<file path="config.mk">
export PLATFORM = ihp-sg13g2
export DESIGN_NAME = store_buffer_top_flat
export DESIGN_NICKNAME = d
export VERILOG_FILES = /design/src/rtl/stb_pkg.sv /design/src/rtl/stb_if.sv /design/src/rtl/stb_fifo.sv /design/src/rtl/store_buffer_top.sv /design/src/flat_wrapper.sv
export SDC_FILE = /design/constraint.sdc
export NUM_CORES = 1
export LEC_CHECK = 0
export BUFFER_PORTS_ARGS = -buffer_cell sg13g2_buf_1
export CORE_UTILIZATION = 60
export CTS_BUF_LIST = sg13g2_buf_16
export DETAILED_ROUTE_END_ITERATION = 12
export MAX_ROUTING_LAYER = Metal4
export PLACE_DENSITY = 0.84
export REMOVE_ABC_BUFFERS = 1
export SYNTH_ARGS = -nofsm -noshare
export SYNTH_HDL_FRONTEND = slang
export SYNTH_HIERARCHICAL = 1
export SYNTH_SLANG_ARGS = --single-unit
</file>
<file path="constraint.sdc">
create_clock -name clk -period 3.38 [get_ports clk]
set_clock_uncertainty 0.05 [all_clocks]
set_input_delay 0 -clock clk [delete_from_list [all_inputs] [get_ports clk]]
set_output_delay 0 -clock clk [all_outputs]
set_load 0.005 [all_outputs]
</file>
<file path="src/rtl/stb_pkg.sv">
// Shared types for the store buffer: entry layout and drain-state encoding.
// No logic; widths here size the interface and the FIFO storage.
package stb_pkg;
  localparam int ADDR_WIDTH     = 32;
  localparam int DATA_WIDTH     = 32;
  localparam int BYTE_SEL_WIDTH = DATA_WIDTH / 8;

  typedef struct packed {
    logic [ADDR_WIDTH-1:0]     addr;
    logic [DATA_WIDTH-1:0]     wdata;
    logic [BYTE_SEL_WIDTH-1:0] sel_byte;
    logic                      dmem_sel;
  } stb_entry_t;

  typedef enum logic [1:0] {
    DRN_IDLE,
    DRN_SEND,
    DRN_WAIT
  } drain_state_e;
endpackage

</file>
<file path="src/rtl/stb_if.sv">
// LSU-side store port and dcache-side drain port of the store buffer.
// master = LSU/dcache environment, slave = store buffer.
interface stb_if;
  import stb_pkg::*;

  logic [ADDR_WIDTH-1:0]     lsummu2stb_addr;
  logic [DATA_WIDTH-1:0]     lsummu2stb_wdata;
  logic [BYTE_SEL_WIDTH-1:0] lsummu2stb_sel_byte;
  logic                      lsummu2stb_w_en;
  logic                      lsummu2stb_req;
  logic                      dmem_sel_i;
  logic                      stb2lsummu_stall;
  logic                      stb2lsummu_ack;
  logic [ADDR_WIDTH-1:0]     stb2dcache_addr;
  logic [DATA_WIDTH-1:0]     stb2dcache_wdata;
  logic [BYTE_SEL_WIDTH-1:0] stb2dcache_sel_byte;
  logic                      stb2dcache_w_en;
  logic                      stb2dcache_req;
  logic                      stb2dcache_empty;
  logic                      dmem_sel_o;
  logic                      dcache2stb_ack;

  modport master (
    output lsummu2stb_addr, lsummu2stb_wdata, lsummu2stb_sel_byte,
           lsummu2stb_w_en, lsummu2stb_req, dmem_sel_i, dcache2stb_ack,
    input  stb2lsummu_stall, stb2lsummu_ack, stb2dcache_addr, stb2dcache_wdata,
           stb2dcache_sel_byte, stb2dcache_w_en, stb2dcache_req,
           stb2dcache_empty, dmem_sel_o
  );

  modport slave (
    input  lsummu2stb_addr, lsummu2stb_wdata, lsummu2stb_sel_byte,
           lsummu2stb_w_en, lsummu2stb_req, dmem_sel_i, dcache2stb_ack,
    output stb2lsummu_stall, stb2lsummu_ack, stb2dcache_addr, stb2dcache_wdata,
           stb2dcache_sel_byte, stb2dcache_w_en, stb2dcache_req,
           stb2dcache_empty, dmem_sel_o
  );
endinterface

</file>
<file path="src/rtl/stb_fifo.sv">
// Generic in-order FIFO; write takes effect at the edge, head readable combinationally.
// No internal guard: caller must not push when full or pop when empty.
module stb_fifo #(
  parameter int WIDTH = 8,
  parameter int DEPTH = 4
) (
  input  logic             clk,
  input  logic             rst_n,
  input  logic             push,
  input  logic [WIDTH-1:0] wdata,
  input  logic             pop,
  output logic [WIDTH-1:0] rdata,
  output logic             full,
  output logic             empty
);
  localparam int PW = $clog2(DEPTH);

  logic [WIDTH-1:0] mem [DEPTH];
  logic [PW-1:0]    wr_ptr;
  logic [PW-1:0]    rd_ptr;
  logic [PW:0]      count;

  // Pointers are exactly log2(DEPTH) bits, so they wrap without compare logic.
  always_ff @(posedge clk or negedge rst_n) begin
    if (!rst_n) begin
      wr_ptr <= '0;
      rd_ptr <= '0;
      count  <= '0;
    end else begin
      if (push) wr_ptr <= wr_ptr + 1'b1;
      if (pop)  rd_ptr <= rd_ptr + 1'b1;
      case ({push, pop})
        2'b10:   count <= count + 1'b1;
        2'b01:   count <= count - 1'b1;
        default: count <= count;
      endcase
    end
  end

  always_ff @(posedge clk) begin
    if (push) mem[wr_ptr] <= wdata;
  end

  assign rdata = mem[rd_ptr];
  assign full  = (count == (PW+1)'(DEPTH));
  assign empty = (count == '0);
endmodule

</file>
<file path="src/rtl/store_buffer_top.sv">
// Write-posting store buffer: LSU stores acked combinationally, drained in order to dcache.
// LSU stalls only when full; drain holds each head until dcache ack, then waits for ack release.
module store_buffer_top
  import stb_pkg::*;
#(
  parameter int BLEN = 4
) (
  input logic  clk,
  input logic  rst_n,
  stb_if.slave bus
);
  stb_entry_t   wr_entry;
  stb_entry_t   head;
  logic         full;
  logic         empty;
  logic         store_req;
  logic         push;
  logic         pop;
  drain_state_e state;
  drain_state_e state_nxt;

  assign store_req = bus.lsummu2stb_req & bus.lsummu2stb_w_en;
  // Full check uses the pre-pop occupancy, so a full FIFO never pushes in its pop cycle.
  assign push      = store_req & ~full;
  assign pop       = (state == DRN_SEND) & bus.dcache2stb_ack;

  assign wr_entry.addr     = bus.lsummu2stb_addr;
  assign wr_entry.wdata    = bus.lsummu2stb_wdata;
  assign wr_entry.sel_byte = bus.lsummu2stb_sel_byte;
  assign wr_entry.dmem_sel = bus.dmem_sel_i;

  stb_fifo #(
    .WIDTH ($bits(stb_entry_t)),
    .DEPTH (BLEN)
  ) u_fifo (
    .clk   (clk),
    .rst_n (rst_n),
    .push  (push),
    .wdata (wr_entry),
    .pop   (pop),
    .rdata (head),
    .full  (full),
    .empty (empty)
  );

  always_ff @(posedge clk or negedge rst_n) begin
    if (!rst_n) state <= DRN_IDLE;
    else        state <= state_nxt;
  end

  // WAIT absorbs a long ack level so one ack pulse or level retires a single entry.
  always_comb begin
    state_nxt = state;
    case (state)
      DRN_IDLE: if (!empty)              state_nxt = DRN_SEND;
      DRN_SEND: if (bus.dcache2stb_ack)  state_nxt = DRN_WAIT;
      DRN_WAIT: if (!bus.dcache2stb_ack) state_nxt = DRN_IDLE;
      default:                           state_nxt = DRN_IDLE;
    endcase
  end

  always_comb begin
    bus.stb2lsummu_ack      = push;
    bus.stb2lsummu_stall    = store_req & full;
    bus.stb2dcache_req      = (state == DRN_SEND);
    bus.stb2dcache_w_en     = (state == DRN_SEND);
    bus.stb2dcache_empty    = empty;
    bus.stb2dcache_addr     = empty ? '0 : head.addr;
    bus.stb2dcache_wdata    = empty ? '0 : head.wdata;
    bus.stb2dcache_sel_byte = empty ? '0 : head.sel_byte;
    bus.dmem_sel_o          = (state == DRN_SEND) & head.dmem_sel;
  end
endmodule

</file>
<file path="src/flat_wrapper.sv">
// flat-port wrapper written by rule: the top's interface ports become plain ports
module store_buffer_top_flat import stb_pkg::*;
#(
  parameter int BLEN = 4
)
  (clk, rst_n, bus_lsummu2stb_addr, bus_lsummu2stb_wdata, bus_lsummu2stb_sel_byte, bus_lsummu2stb_w_en, bus_lsummu2stb_req, bus_dmem_sel_i, bus_dcache2stb_ack, bus_stb2lsummu_stall, bus_stb2lsummu_ack, bus_stb2dcache_addr, bus_stb2dcache_wdata, bus_stb2dcache_sel_byte, bus_stb2dcache_w_en, bus_stb2dcache_req, bus_stb2dcache_empty, bus_dmem_sel_o);
  stb_if bus_i ();
  input logic clk;
  input logic rst_n;
  input wire logic [$bits(bus_i.lsummu2stb_addr)-1:0] bus_lsummu2stb_addr;
  input wire logic [$bits(bus_i.lsummu2stb_wdata)-1:0] bus_lsummu2stb_wdata;
  input wire logic [$bits(bus_i.lsummu2stb_sel_byte)-1:0] bus_lsummu2stb_sel_byte;
  input wire logic [$bits(bus_i.lsummu2stb_w_en)-1:0] bus_lsummu2stb_w_en;
  input wire logic [$bits(bus_i.lsummu2stb_req)-1:0] bus_lsummu2stb_req;
  input wire logic [$bits(bus_i.dmem_sel_i)-1:0] bus_dmem_sel_i;
  input wire logic [$bits(bus_i.dcache2stb_ack)-1:0] bus_dcache2stb_ack;
  output wire logic [$bits(bus_i.stb2lsummu_stall)-1:0] bus_stb2lsummu_stall;
  output wire logic [$bits(bus_i.stb2lsummu_ack)-1:0] bus_stb2lsummu_ack;
  output wire logic [$bits(bus_i.stb2dcache_addr)-1:0] bus_stb2dcache_addr;
  output wire logic [$bits(bus_i.stb2dcache_wdata)-1:0] bus_stb2dcache_wdata;
  output wire logic [$bits(bus_i.stb2dcache_sel_byte)-1:0] bus_stb2dcache_sel_byte;
  output wire logic [$bits(bus_i.stb2dcache_w_en)-1:0] bus_stb2dcache_w_en;
  output wire logic [$bits(bus_i.stb2dcache_req)-1:0] bus_stb2dcache_req;
  output wire logic [$bits(bus_i.stb2dcache_empty)-1:0] bus_stb2dcache_empty;
  output wire logic [$bits(bus_i.dmem_sel_o)-1:0] bus_dmem_sel_o;
  assign bus_i.lsummu2stb_addr = bus_lsummu2stb_addr;
  assign bus_i.lsummu2stb_wdata = bus_lsummu2stb_wdata;
  assign bus_i.lsummu2stb_sel_byte = bus_lsummu2stb_sel_byte;
  assign bus_i.lsummu2stb_w_en = bus_lsummu2stb_w_en;
  assign bus_i.lsummu2stb_req = bus_lsummu2stb_req;
  assign bus_i.dmem_sel_i = bus_dmem_sel_i;
  assign bus_i.dcache2stb_ack = bus_dcache2stb_ack;
  assign bus_stb2lsummu_stall = bus_i.stb2lsummu_stall;
  assign bus_stb2lsummu_ack = bus_i.stb2lsummu_ack;
  assign bus_stb2dcache_addr = bus_i.stb2dcache_addr;
  assign bus_stb2dcache_wdata = bus_i.stb2dcache_wdata;
  assign bus_stb2dcache_sel_byte = bus_i.stb2dcache_sel_byte;
  assign bus_stb2dcache_w_en = bus_i.stb2dcache_w_en;
  assign bus_stb2dcache_req = bus_i.stb2dcache_req;
  assign bus_stb2dcache_empty = bus_i.stb2dcache_empty;
  assign bus_dmem_sel_o = bus_i.dmem_sel_o;
  store_buffer_top #(.BLEN(BLEN)) u_core (.clk(clk), .rst_n(rst_n), .bus(bus_i));
endmodule
</file>
==> results of run 1 <==
-- path summary, 6_finish.rpt --
kind | slack (ns) | startpoint | endpoint
hold / removal | 0.18 | bus_lsummu2stb_w_en | bus_stb2lsummu_stall
min in group asynchronous | 0.23 | rst_n | u_core/state[1]
setup reg to reg | 1.35 | u_core/u_fifo/count[0] | u_core/u_fifo/mem[3][26]
hold reg to reg | 0.23 | u_core/state[1] | u_core/state[0]
max in group asynchronous | 2.75 | rst_n | u_core/u_fifo/rd_ptr[0]
setup / recovery | 1.15 | bus_lsummu2stb_req | u_core/u_fifo/mem[3][26]
-- what timing repair did --
action                     CTS  global route
setup endpoints to repair    0             0
hold endpoints to repair   281             0
hold buffers                73             0
-- stage by stage --
| step | total power (uW) | TNS, ns |
|---|---|---|
| floorplan | 10800 | -13.02 |
| global placement | 11400 | 0 |
| detailed placement | 11500 | 0 |
| finish | 14600 | 0 |
| CTS | 14700 | 0 |
| global route | 15300 | 0 |
-- logic make-up (layout without fill, tap and decap cells) --
family | Yosys count | in the layout | share of synthesized area (%)
AO/OA/AOI/OAI | 2 | 2 | 0.0833
XOR/XNOR | 8 | 8 | 0.485
buffers and inverters | 60 | 354 | 5.25
flip-flops | 285 | 285 | 58.3
multiplexers | 346 | 346 | 32.0
other | 1 | 276 | 0.0303
AND/OR/NAND/NOR | 91 | 91 | 3.81
-- state kept, by name, indices dropped and copies added, names as in the netlist --
signal	flops
u_core/u_fifo/wr_ptr	2
u_core/u_fifo/rd_ptr	2
u_core/u_fifo/mem	276
u_core/u_fifo/count	3
u_core/state	2
-- worst max-delay path, stage by stage --
cell,delay (ns)
dlygate4sd3_1,0.35
buf_1,0.08
nand2_1,0.04
dlygate4sd3_1,0.37
nor2_1,0.22
buf_1,0.22
nand3_1,0.21
buf_1,0.22
buf_1,0.23
buf_1,0.19
mux2_1,0.16
-- cells in the mapped netlist --
master,number
nor3_2,1
tiehi,1
xor2_1,4
buf_8,23
mux4_1,69
and3_1,1
and2_1,5
dfrbpq_1,285
buf_4,18
nand2_1,2
a22oi_1,1
nor2_1,3
nand3b_1,2
xnor2_1,4
nor3_1,1
nor2b_2,20
mux2_1,277
nor2b_1,52
inv_2,1
nand2b_1,1
buf_2,6
buf_1,4
o21ai_1,1
nand2_2,1
nand3_1,1
nor2_2,1
buf_16,8
-- power by group through the flow --
| stage | clock [uW] | sequential (uW) | combinational [uW] |
|---|---|---|---|
| after global placement | 0 | 7460 | 3950 |
| after detailed placement | 0 | 7510 | 4000 |
| after global routing | 3260 | 7610 | 4410 |
| final | 3110 | 7480 | 4060 |
| after CTS | 3140 | 7490 | 4100 |
| after floorplan | 0 | 7470 | 3380 |
-- cell type report --
cell class              count  area share, %
tie cells                 276           6.73
clock buffers              49           7.46
flip-flops and latches    285           46.9
multi-input cells         447           29.2
inverters                   1         0.0244
clock inverters             1         0.0366
repair buffers            303           9.63
-- layer usage --
metal | vias to the layer above | part of all wire [%]
Metal1 | 4060 | -
Metal2 | 3398 | 55
Metal3 | 30 | 44
Metal4 | 0 | 0.38
Metal5 | - | 0
==> flow_summary.yaml, run 1 <==
outcome:
  outcome: "finished, final reports clean"
setup_path:
  cp-start-kind: "primary input"
  rr_worst_depth: 9
  critPathCaptureType: "register"
  required_ns: 3.47
  crit_fanout: 7
  arrival_ns: 2.32
  critical_path_class: "in -> reg"
clock_tree:
  cts.sinks: 285
  clk_latency_ns: 0.26
  post_cts_resized: 0
  numCtsBuffers: 45
  cts_setup_buffers: 0
  tritoncts: "built"
  htreeDepth: 3
  cts_buffer_depth: 3
  path_clk_slew_ns: 0.02
  clockRootBuffer: "buf_16"
finish:
  fin_area_sq_mm: 0.0298
  layout_common_cells: "285 x dfrbpq_1, 277 x mux2_1, 276 x tiehi"
  multi_input_area_sq_mm: 0.00870
  regArea_sq_mm: 0.0140
  antenna_cells: 0
  final_nets: 1433
  final_common_cell: "dfrbpq_1"
  final_core_util_pct: 76.0
  final_layout_size_suffix_gt1_share_pct: 5.65
  nFillCells: 1368
  final_cells: 1362
  area_growth_pct: 24.4
global_route:
  grt_usage_pct: 13.1
  metal2_usage_pct: 23.7
  use_metal4_pct: 0
  grt_pass1_vias: 8630
  grt_antenna_before_repair: 0
  use_metal3_pct: 15.1
  grt_pass1_wl_um: 62100
  top_usage_layer: "Metal2"
  grt.overflow.total: 0
  grt_max_degree: 9
pwr:
  p_int_uw: 11600
  p_clk_share_pct: 21.2
  switchingPower_uw: 3030
  swShare_pct: 20.7
  leakagePower_uw: 0.853
  pwr_density_cell_mw_per_mm2: 492
  p_seq_share_pct: 51.1
  combPwrFrac_pct: 27.7
  vdd_drop_max_mv: 16.5
timing:
  hold_violations: 0
  final.period_utilization_pct: 66.0
  tightest_slew_ns: 0.517
  setup_viol_count_final: 0
  period_needed_ns: 2.23
  slew_headroom_pct: 79.4
  setup_ws_ns: 1.15
  rsz0062_at_grt: "no"
  drv_fanout: 0
  maxClockFrequency_mhz: 448
  slew_viol_final: 0
  whs_ns: 0.182
synthesis:
  yosysTopAreaCellShare_pct: 58.3
  synth.distinct_cells: 27
  yosys_warnings: 5
  syn_area_per_cell_sq_um: 30.2
  syn_inst: 793
  synth_area_sq_mm: 0.0239
  yosysSeqAreaShare_pct: 58.3
  yosysTopAreaCell: "dfrbpq_1"
  ys_ff_latch: 285
  yosys-top-cells-area: "dfrbpq_1 58%, mux2_1 21%, mux4_1 11%, buf_8 2.3%, nor2b_1 2.0%"
floorplanning:
  coreArea_sq_mm: 0.0392
  ios: 148
  die_w_um: 235
  taps: 0
  rows: 52
  die-area_sq_mm: 0.0551
  fp.dieH_um: 235
  start_util_pct: 61.1
placed_design:
  io_buffers: 147
  dpl.hpwl_um: 28900
  dp.cells: 1239
  routabilityCongestion: 0.649
  place_area_sq_mm: 0.0263
  pre_cts_ws_ns: 1.43
min_path:
  hold_depth: 3
  min_path_type: "in -> out"
detailed_routing:
  dr.pass1.iters: 4
  vias_per_cell: 5.50
  drt_iter0_drc: 270
  route.detailed.drc: 0
  routed-wl-metal4_um: 148
  wire_per_inst_um: 28.9
  routed_wl_um: 39400
  wl_metal2_um: 21800
  ant_nets: 0
  metal3_length_um: 17400
  vias: 7488
job:
  drv_cap: 0
Note: power is estimated with default switching activity, not from simulation.
==> inputs of run 2 (changes only) <==
- CORE_UTILIZATION: 60 -> 53
- PLACE_DENSITY: 0.84 -> 0.79
- clock period: 3.38 -> 1.94 ns (I/O delays scaled with it)
==> run 2 against run 1 <==
Against the previous run: design area increased by 0.49%; routed wire length increased by 2.5%; critical path type is now reg -> reg; non-clock buffer count increased by 12; critical endpoint is now u_core/u_fifo/mem[3][41]; sequential share of layout area decreased by 0.23 points.
==> flow_summary.yaml, run 2 (same netlist as run 1, synthesis figures left out) <==
finish:
  final_common_cell: "dfrbpq_1"
  area_growth_pct: 25.0
  largest_reg_flops: 276
  final_layout_size_suffix_gt1_share_pct: 7.21
  fin_area_sq_mm: 0.0299
  top_register: "u_core/u_fifo/mem"
  layout_common_cells: "285 x dfrbpq_1, 277 x mux2_1, 276 x tiehi"
  antenna_cells: 0
  final_nets: 1445
  top_regs: "u_core/u_fifo/mem (276), u_core/u_fifo/count (3)"
  final_core_util_pct: 67.8
placed_design:
  io_buffers: 147
  place_area_sq_mm: 0.0265
  pre_cts_ws_ns: 0.303
  dpl.hpwl_um: 30000
  routabilityCongestion: 0.613
detailed_routing:
  wl_metal2_um: 21900
  routed.top_layer: "Metal4"
  ant_nets: 0
  metal3_length_um: 18100
  routed_wl_um: 40400
  dr.pass1.iters: 4
  route.detailed.drc: 0
  routed-wl-metal4_um: 358
  vias_per_cell: 5.51
  drt_iter0_drc: 320
  wire_per_inst_um: 29.4
  vias: 7568
timing:
  tightest_slew_ns: 0.412
  slew_headroom_pct: 83.6
  final.period_utilization_pct: 84.3
  slew_viol_final: 0
  maxClockFrequency_mhz: 612
  drv_fanout: 0
  period_needed_ns: 1.63
  setup_ws_ns: 0.305
  setup_viol_count_final: 0
  hold_violations: 0
  rsz0062_at_grt: "no"
setup_path:
  rr_worst_depth: 7
  slowest_delay_ns: 0.26
  critPathSlowestCell: "nor2_1"
  arrival_ns: 1.72
  required_ns: 2.03
  cp_num_buf_inv: 2
  path_cells: "nor2_1 -> and2_1 -> nor2_1 -> nand3_1 -> buf_2 -> buf_1 -> mux2_1"
  crit_fanout: 8
  critPathCaptureType: "register"
  crit_top_cell: "nor2_1"
  r2r_start: "u_core/u_fifo/count[0]"
  cpLargestDelayFamily: "simple AND/OR/NAND/NOR gates"
  critical_path_class: "reg -> reg"
  cp-start-kind: "register"
  r2r-end: "u_core/u_fifo/mem[3][41]"
  worst-r2r-setup-slack_ns: 0.31
floorplanning:
  rows: 55
  ios: 148
  die_w_um: 247
  start_util_pct: 54.2
  die-area_sq_mm: 0.0612
  taps: 0
  fp.dieH_um: 247
  coreArea_sq_mm: 0.0441
global_route:
  grt_pass1_vias: 8822
  grt_max_degree: 9
  grt_pass1_wl_um: 63300
  grt_usage_pct: 12.1
  grt.overflow.total: 0
  grt_antenna_before_repair: 0
clock_tree:
  htreeDepth: 3
  cts.sinks: 285
  clk_latency_ns: 0.26
  cts_buffer_depth: 3
  numCtsBuffers: 45
  tritoncts: "built"
  clockRootBuffer: "buf_16"
  path_clk_slew_ns: 0.02
  cts_setup_buffers: 0
outcome:
  outcome: "finished, final reports clean"
job:
  drv_cap: 0
pwr:
  leakagePower_uw: 1.14
  vdd_drop_max_mv: 10.8
  pwr_density_cell_mw_per_mm2: 855
min_path:
  worstHoldEndpoint: "u_core/u_fifo/wr_ptr[0]"
  hold_depth: 4
  hp-start: "bus_lsummu2stb_w_en"
  min_path_type: "in -> reg"
## run 2: changes by cell type in the layout (fill, tap and decap cells not counted), sizes merged
cell,previous run,this run
buf,279,293
dlygate4sd3,73,71
## run 2: where the power goes
| part | switching [uW] | internal [uW] | total [uW] |
|---|---|---|---|
| clock | 1750 | 3680 | 5430 |
| sequential | 1060 | 12000 | 13000 |
| combinational | 2480 | 4640 | 7120 |
| total | 5290 | 20300 | 25600 |
## run 2: timing repair
action / in CTS / in global routing
setup endpoints to repair: 0 / 4
gates resized for setup: 0 / 1
hold buffers: 71 / 0
hold endpoints to repair: 280 / 0
## run 2: area by class of cell
cell class,count,area [sq um]
tie cells,276,2000
flip-flops and latches,285,14000
clock buffers,49,2220
fillers,1858,14200
inverters,1,7.26
multi-input cells,447,8710
repair buffers,315,3000
clock inverters,1,10.9
## run 2: worst max-delay path by stage
stage	from	to	slack [ns]	cells after the start
2_1_floorplan	u_core/u_fifo/count[0]	u_core/u_fifo/mem[2][0]	-1.54	5
3_3_place_gp	u_core/u_fifo/count[0]	u_core/u_fifo/mem[2][27]	0.38	7
3_5_place_dp	u_core/u_fifo/count[0]	u_core/u_fifo/mem[3][24]	0.30	7
4_1_cts	u_core/u_fifo/count[0]	bus_stb2dcache_wdata[2]	0.12	5
5_1_grt	u_core/u_fifo/count[0]	u_core/u_fifo/mem[3][34]	0.11	7
6_report	u_core/u_fifo/count[0]	u_core/u_fifo/mem[3][41]	0.31	7
## run 2: worst min-delay path, stage by stage
cell,delay [ns]
buf_1,0.08
nand2_1,0.05
nor2_1,0.11
xor2_1,0.08
## run 2: routing by layer
layer,up-vias,global-route usage (%)
Metal3,46,14.3
Metal4,0,0.00709
Metal5,-,-
Metal2,3430,21.5
Metal1,4092,-
## run 2: per-stage QoR
stage	power (uW)	hold slack, ns	instances	TNS [ns]
2_1_floorplan	18800	0.0122	1009	-372.44
3_3_place_gp	20000	0.124	1253	0
3_5_place_dp	20200	0.127	1253	0
4_1_cts	25800	0.0346	1374	0
5_1_grt	26700	0.0909	1374	0
6_report	25600	0.0517	1374	0
==> inputs of run 3 (changes only) <==
- CORE_UTILIZATION: 53 -> 58
- PLACE_DENSITY: 0.79 -> 0.82
- clock period: 1.94 -> 1.7 ns (I/O delays scaled with it)
==> run 3 against run 2 <==
Against the previous run: register-to-register slack got worse by 0.11 ns; die area down 7.4%; first-iteration DRC count down 6.9%; cell count hardly changed.
==> flow_summary.yaml, run 3 (same netlist as run 1, synthesis figures left out) <==
setup_path:
  crit_top_cell: "buf_1"
  crit_fanout: 7
  critPathCaptureType: "output pin"
  path_cells: "buf_4 -> buf_1 -> mux4_1 -> nor2b_2 -> buf_1"
  critPathSlowestCell: "buf_1"
  slowest_delay_ns: 0.34
  critical_path_class: "reg -> out"
  required_ns: 1.65
  arrival_ns: 1.46
  cp-start-kind: "register"
placed_design:
  dp.cells: 1250
  io_buffers: 147
  place_area_sq_mm: 0.0266
  routabilityCongestion: 0.638
  dpl.hpwl_um: 29000
global_route:
  grt_antenna_before_repair: 0
  grt_usage_pct: 12.7
  grt_max_degree: 9
  grt_pass1_vias: 8660
  grt.overflow.total: 0
  grt_pass1_wl_um: 62000
timing:
  final.period_utilization_pct: 88.8
  slew_viol_final: 0
  rsz0062_at_grt: "no"
  drv_fanout: 0
  hold_violations: 0
  period_needed_ns: 1.51
  maxClockFrequency_mhz: 663
  tightest_slew_ns: 0.388
  setup_viol_count_final: 0
  slew_headroom_pct: 84.5
pwr:
  combPwrFrac_pct: 28.0
  power_uw: 29300
  p_clk_share_pct: 21.2
  switchingPower_uw: 6080
  vdd_drop_max_mv: 13.5
  swShare_pct: 20.8
  p_int_uw: 23200
  pwr_density_cell_mw_per_mm2: 975
  p_seq_share_pct: 50.8
  leakagePower_uw: 0.930
detailed_routing:
  vias_per_cell: 5.55
  vias: 7622
  drt_iter0_drc: 298
  dr.pass1.iters: 4
  routed_wl_um: 39800
  ant_nets: 0
  route.detailed.drc: 0
  wire_per_inst_um: 29.0
clock_tree:
  tritoncts: "built"
  htreeDepth: 3
  cts.sinks: 285
  numCtsBuffers: 45
  clockRootBuffer: "buf_16"
  clk_latency_ns: 0.26
  cts_buffer_depth: 3
  path_clk_slew_ns: 0.02
outcome:
  outcome: "finished, final reports clean"
floorplanning:
  ios: 148
  die-area_sq_mm: 0.0567
  die_w_um: 238
  rows: 53
  start_util_pct: 59.0
  taps: 0
  coreArea_sq_mm: 0.0406
  fp.dieH_um: 238
finish:
  final_common_cell: "dfrbpq_1"
  antenna_cells: 0
  final_cells: 1373
  largest_reg_flops: 276
  final_core_util_pct: 74.0
  final_layout_size_suffix_gt1_share_pct: 8.16
  fin_area_sq_mm: 0.0300
  area_growth_pct: 25.4
  top_register: "u_core/u_fifo/mem"
  top_regs: "u_core/u_fifo/mem (276), u_core/u_fifo/count (3)"
  layout_common_cells: "285 x dfrbpq_1, 277 x mux2_1, 276 x tiehi"
  final_nets: 1444
min_path:
  min_path_type: "in -> reg"
job:
  drv_cap: 0
==> run 3: cell types whose count changed in the layout (fill, tap and decap cells not counted), sizes merged <==
cell,delta
buf,-3
dlygate4sd3,+2
==> run 3: metal layers <==
metal / global-route usage (%) / vias up / wire length [um]
Metal5: - / - / 0
Metal4: 0.0837 / 0 / 481
Metal3: 14.5 / 59 / 17300
Metal2: 23.0 / 3479 / 22000
Metal1: - / 4084 / -
==> run 3: area by class of cell <==
cell class                      instances  area (sq um)
Clock buffer                           49          2220
Timing Repair Buffer                  314          3100
Sequential cell                       285         14000
Fill cell                            1520         10600
Tie cell                              276          2000
Clock inverter                          1          10.9
Inverter                                1          7.26
Multi-Input combinational cell        447          8710
==> run 3: what timing repair did <==
item,4_1_cts,5_1_grt
setup buffers,0,0
setup endpoints to repair,0,1
resized for setup,0,1
endpoints found under the hold margin,280,0
hold buffers,73,0
==> run 3: stage by stage <==
step                      hold slack, ns  setup TNS (ns)  setup slack, ns
after floorplan                   0.0122         -456.20            -1.78
after global placement             0.123               0            0.200
after detailed placement           0.129               0            0.109
after CTS                         0.0613               0            0.112
after global routing              0.0572               0           0.0827
final                             0.0691               0            0.191
==> run 3: critical path: cells and delay by family, from the launching register on <==
kind          cells  cell delay [ns]
buf+inv           3             0.57
mux               1             0.34
flops             1             0.19
simple gates      1             0.10
==> run 3: path summary, 6_finish.rpt <==
check	startpoint	to	slack [ns]	cells after the start
min reg2reg	u_core/u_fifo/count[2]	u_core/u_fifo/count[2]	0.25	1
max in group asynchronous	rst_n	u_core/u_fifo/wr_ptr[1]	1.07	3
max reg2reg	u_core/u_fifo/count[0]	u_core/u_fifo/mem[1][29]	0.19	8
min	bus_lsummu2stb_w_en	u_core/u_fifo/wr_ptr[1]	0.07	5
max	u_core/u_fifo/rd_ptr[0]	bus_stb2dcache_wdata[6]	0.19	5
min in group asynchronous	rst_n	u_core/state[1]	0.22	2
==> run 3: power groups by stage <==
stage / Combinational (uW) / Sequential, uW / Clock (uW)
final: 8200 / 14900 / 6200
after global placement: 7990 / 14800 / 0
after detailed placement: 8120 / 14900 / 0
after global routing: 8880 / 15100 / 6490
after CTS: 8300 / 14900 / 6240
after floorplan: 6370 / 14800 / 0
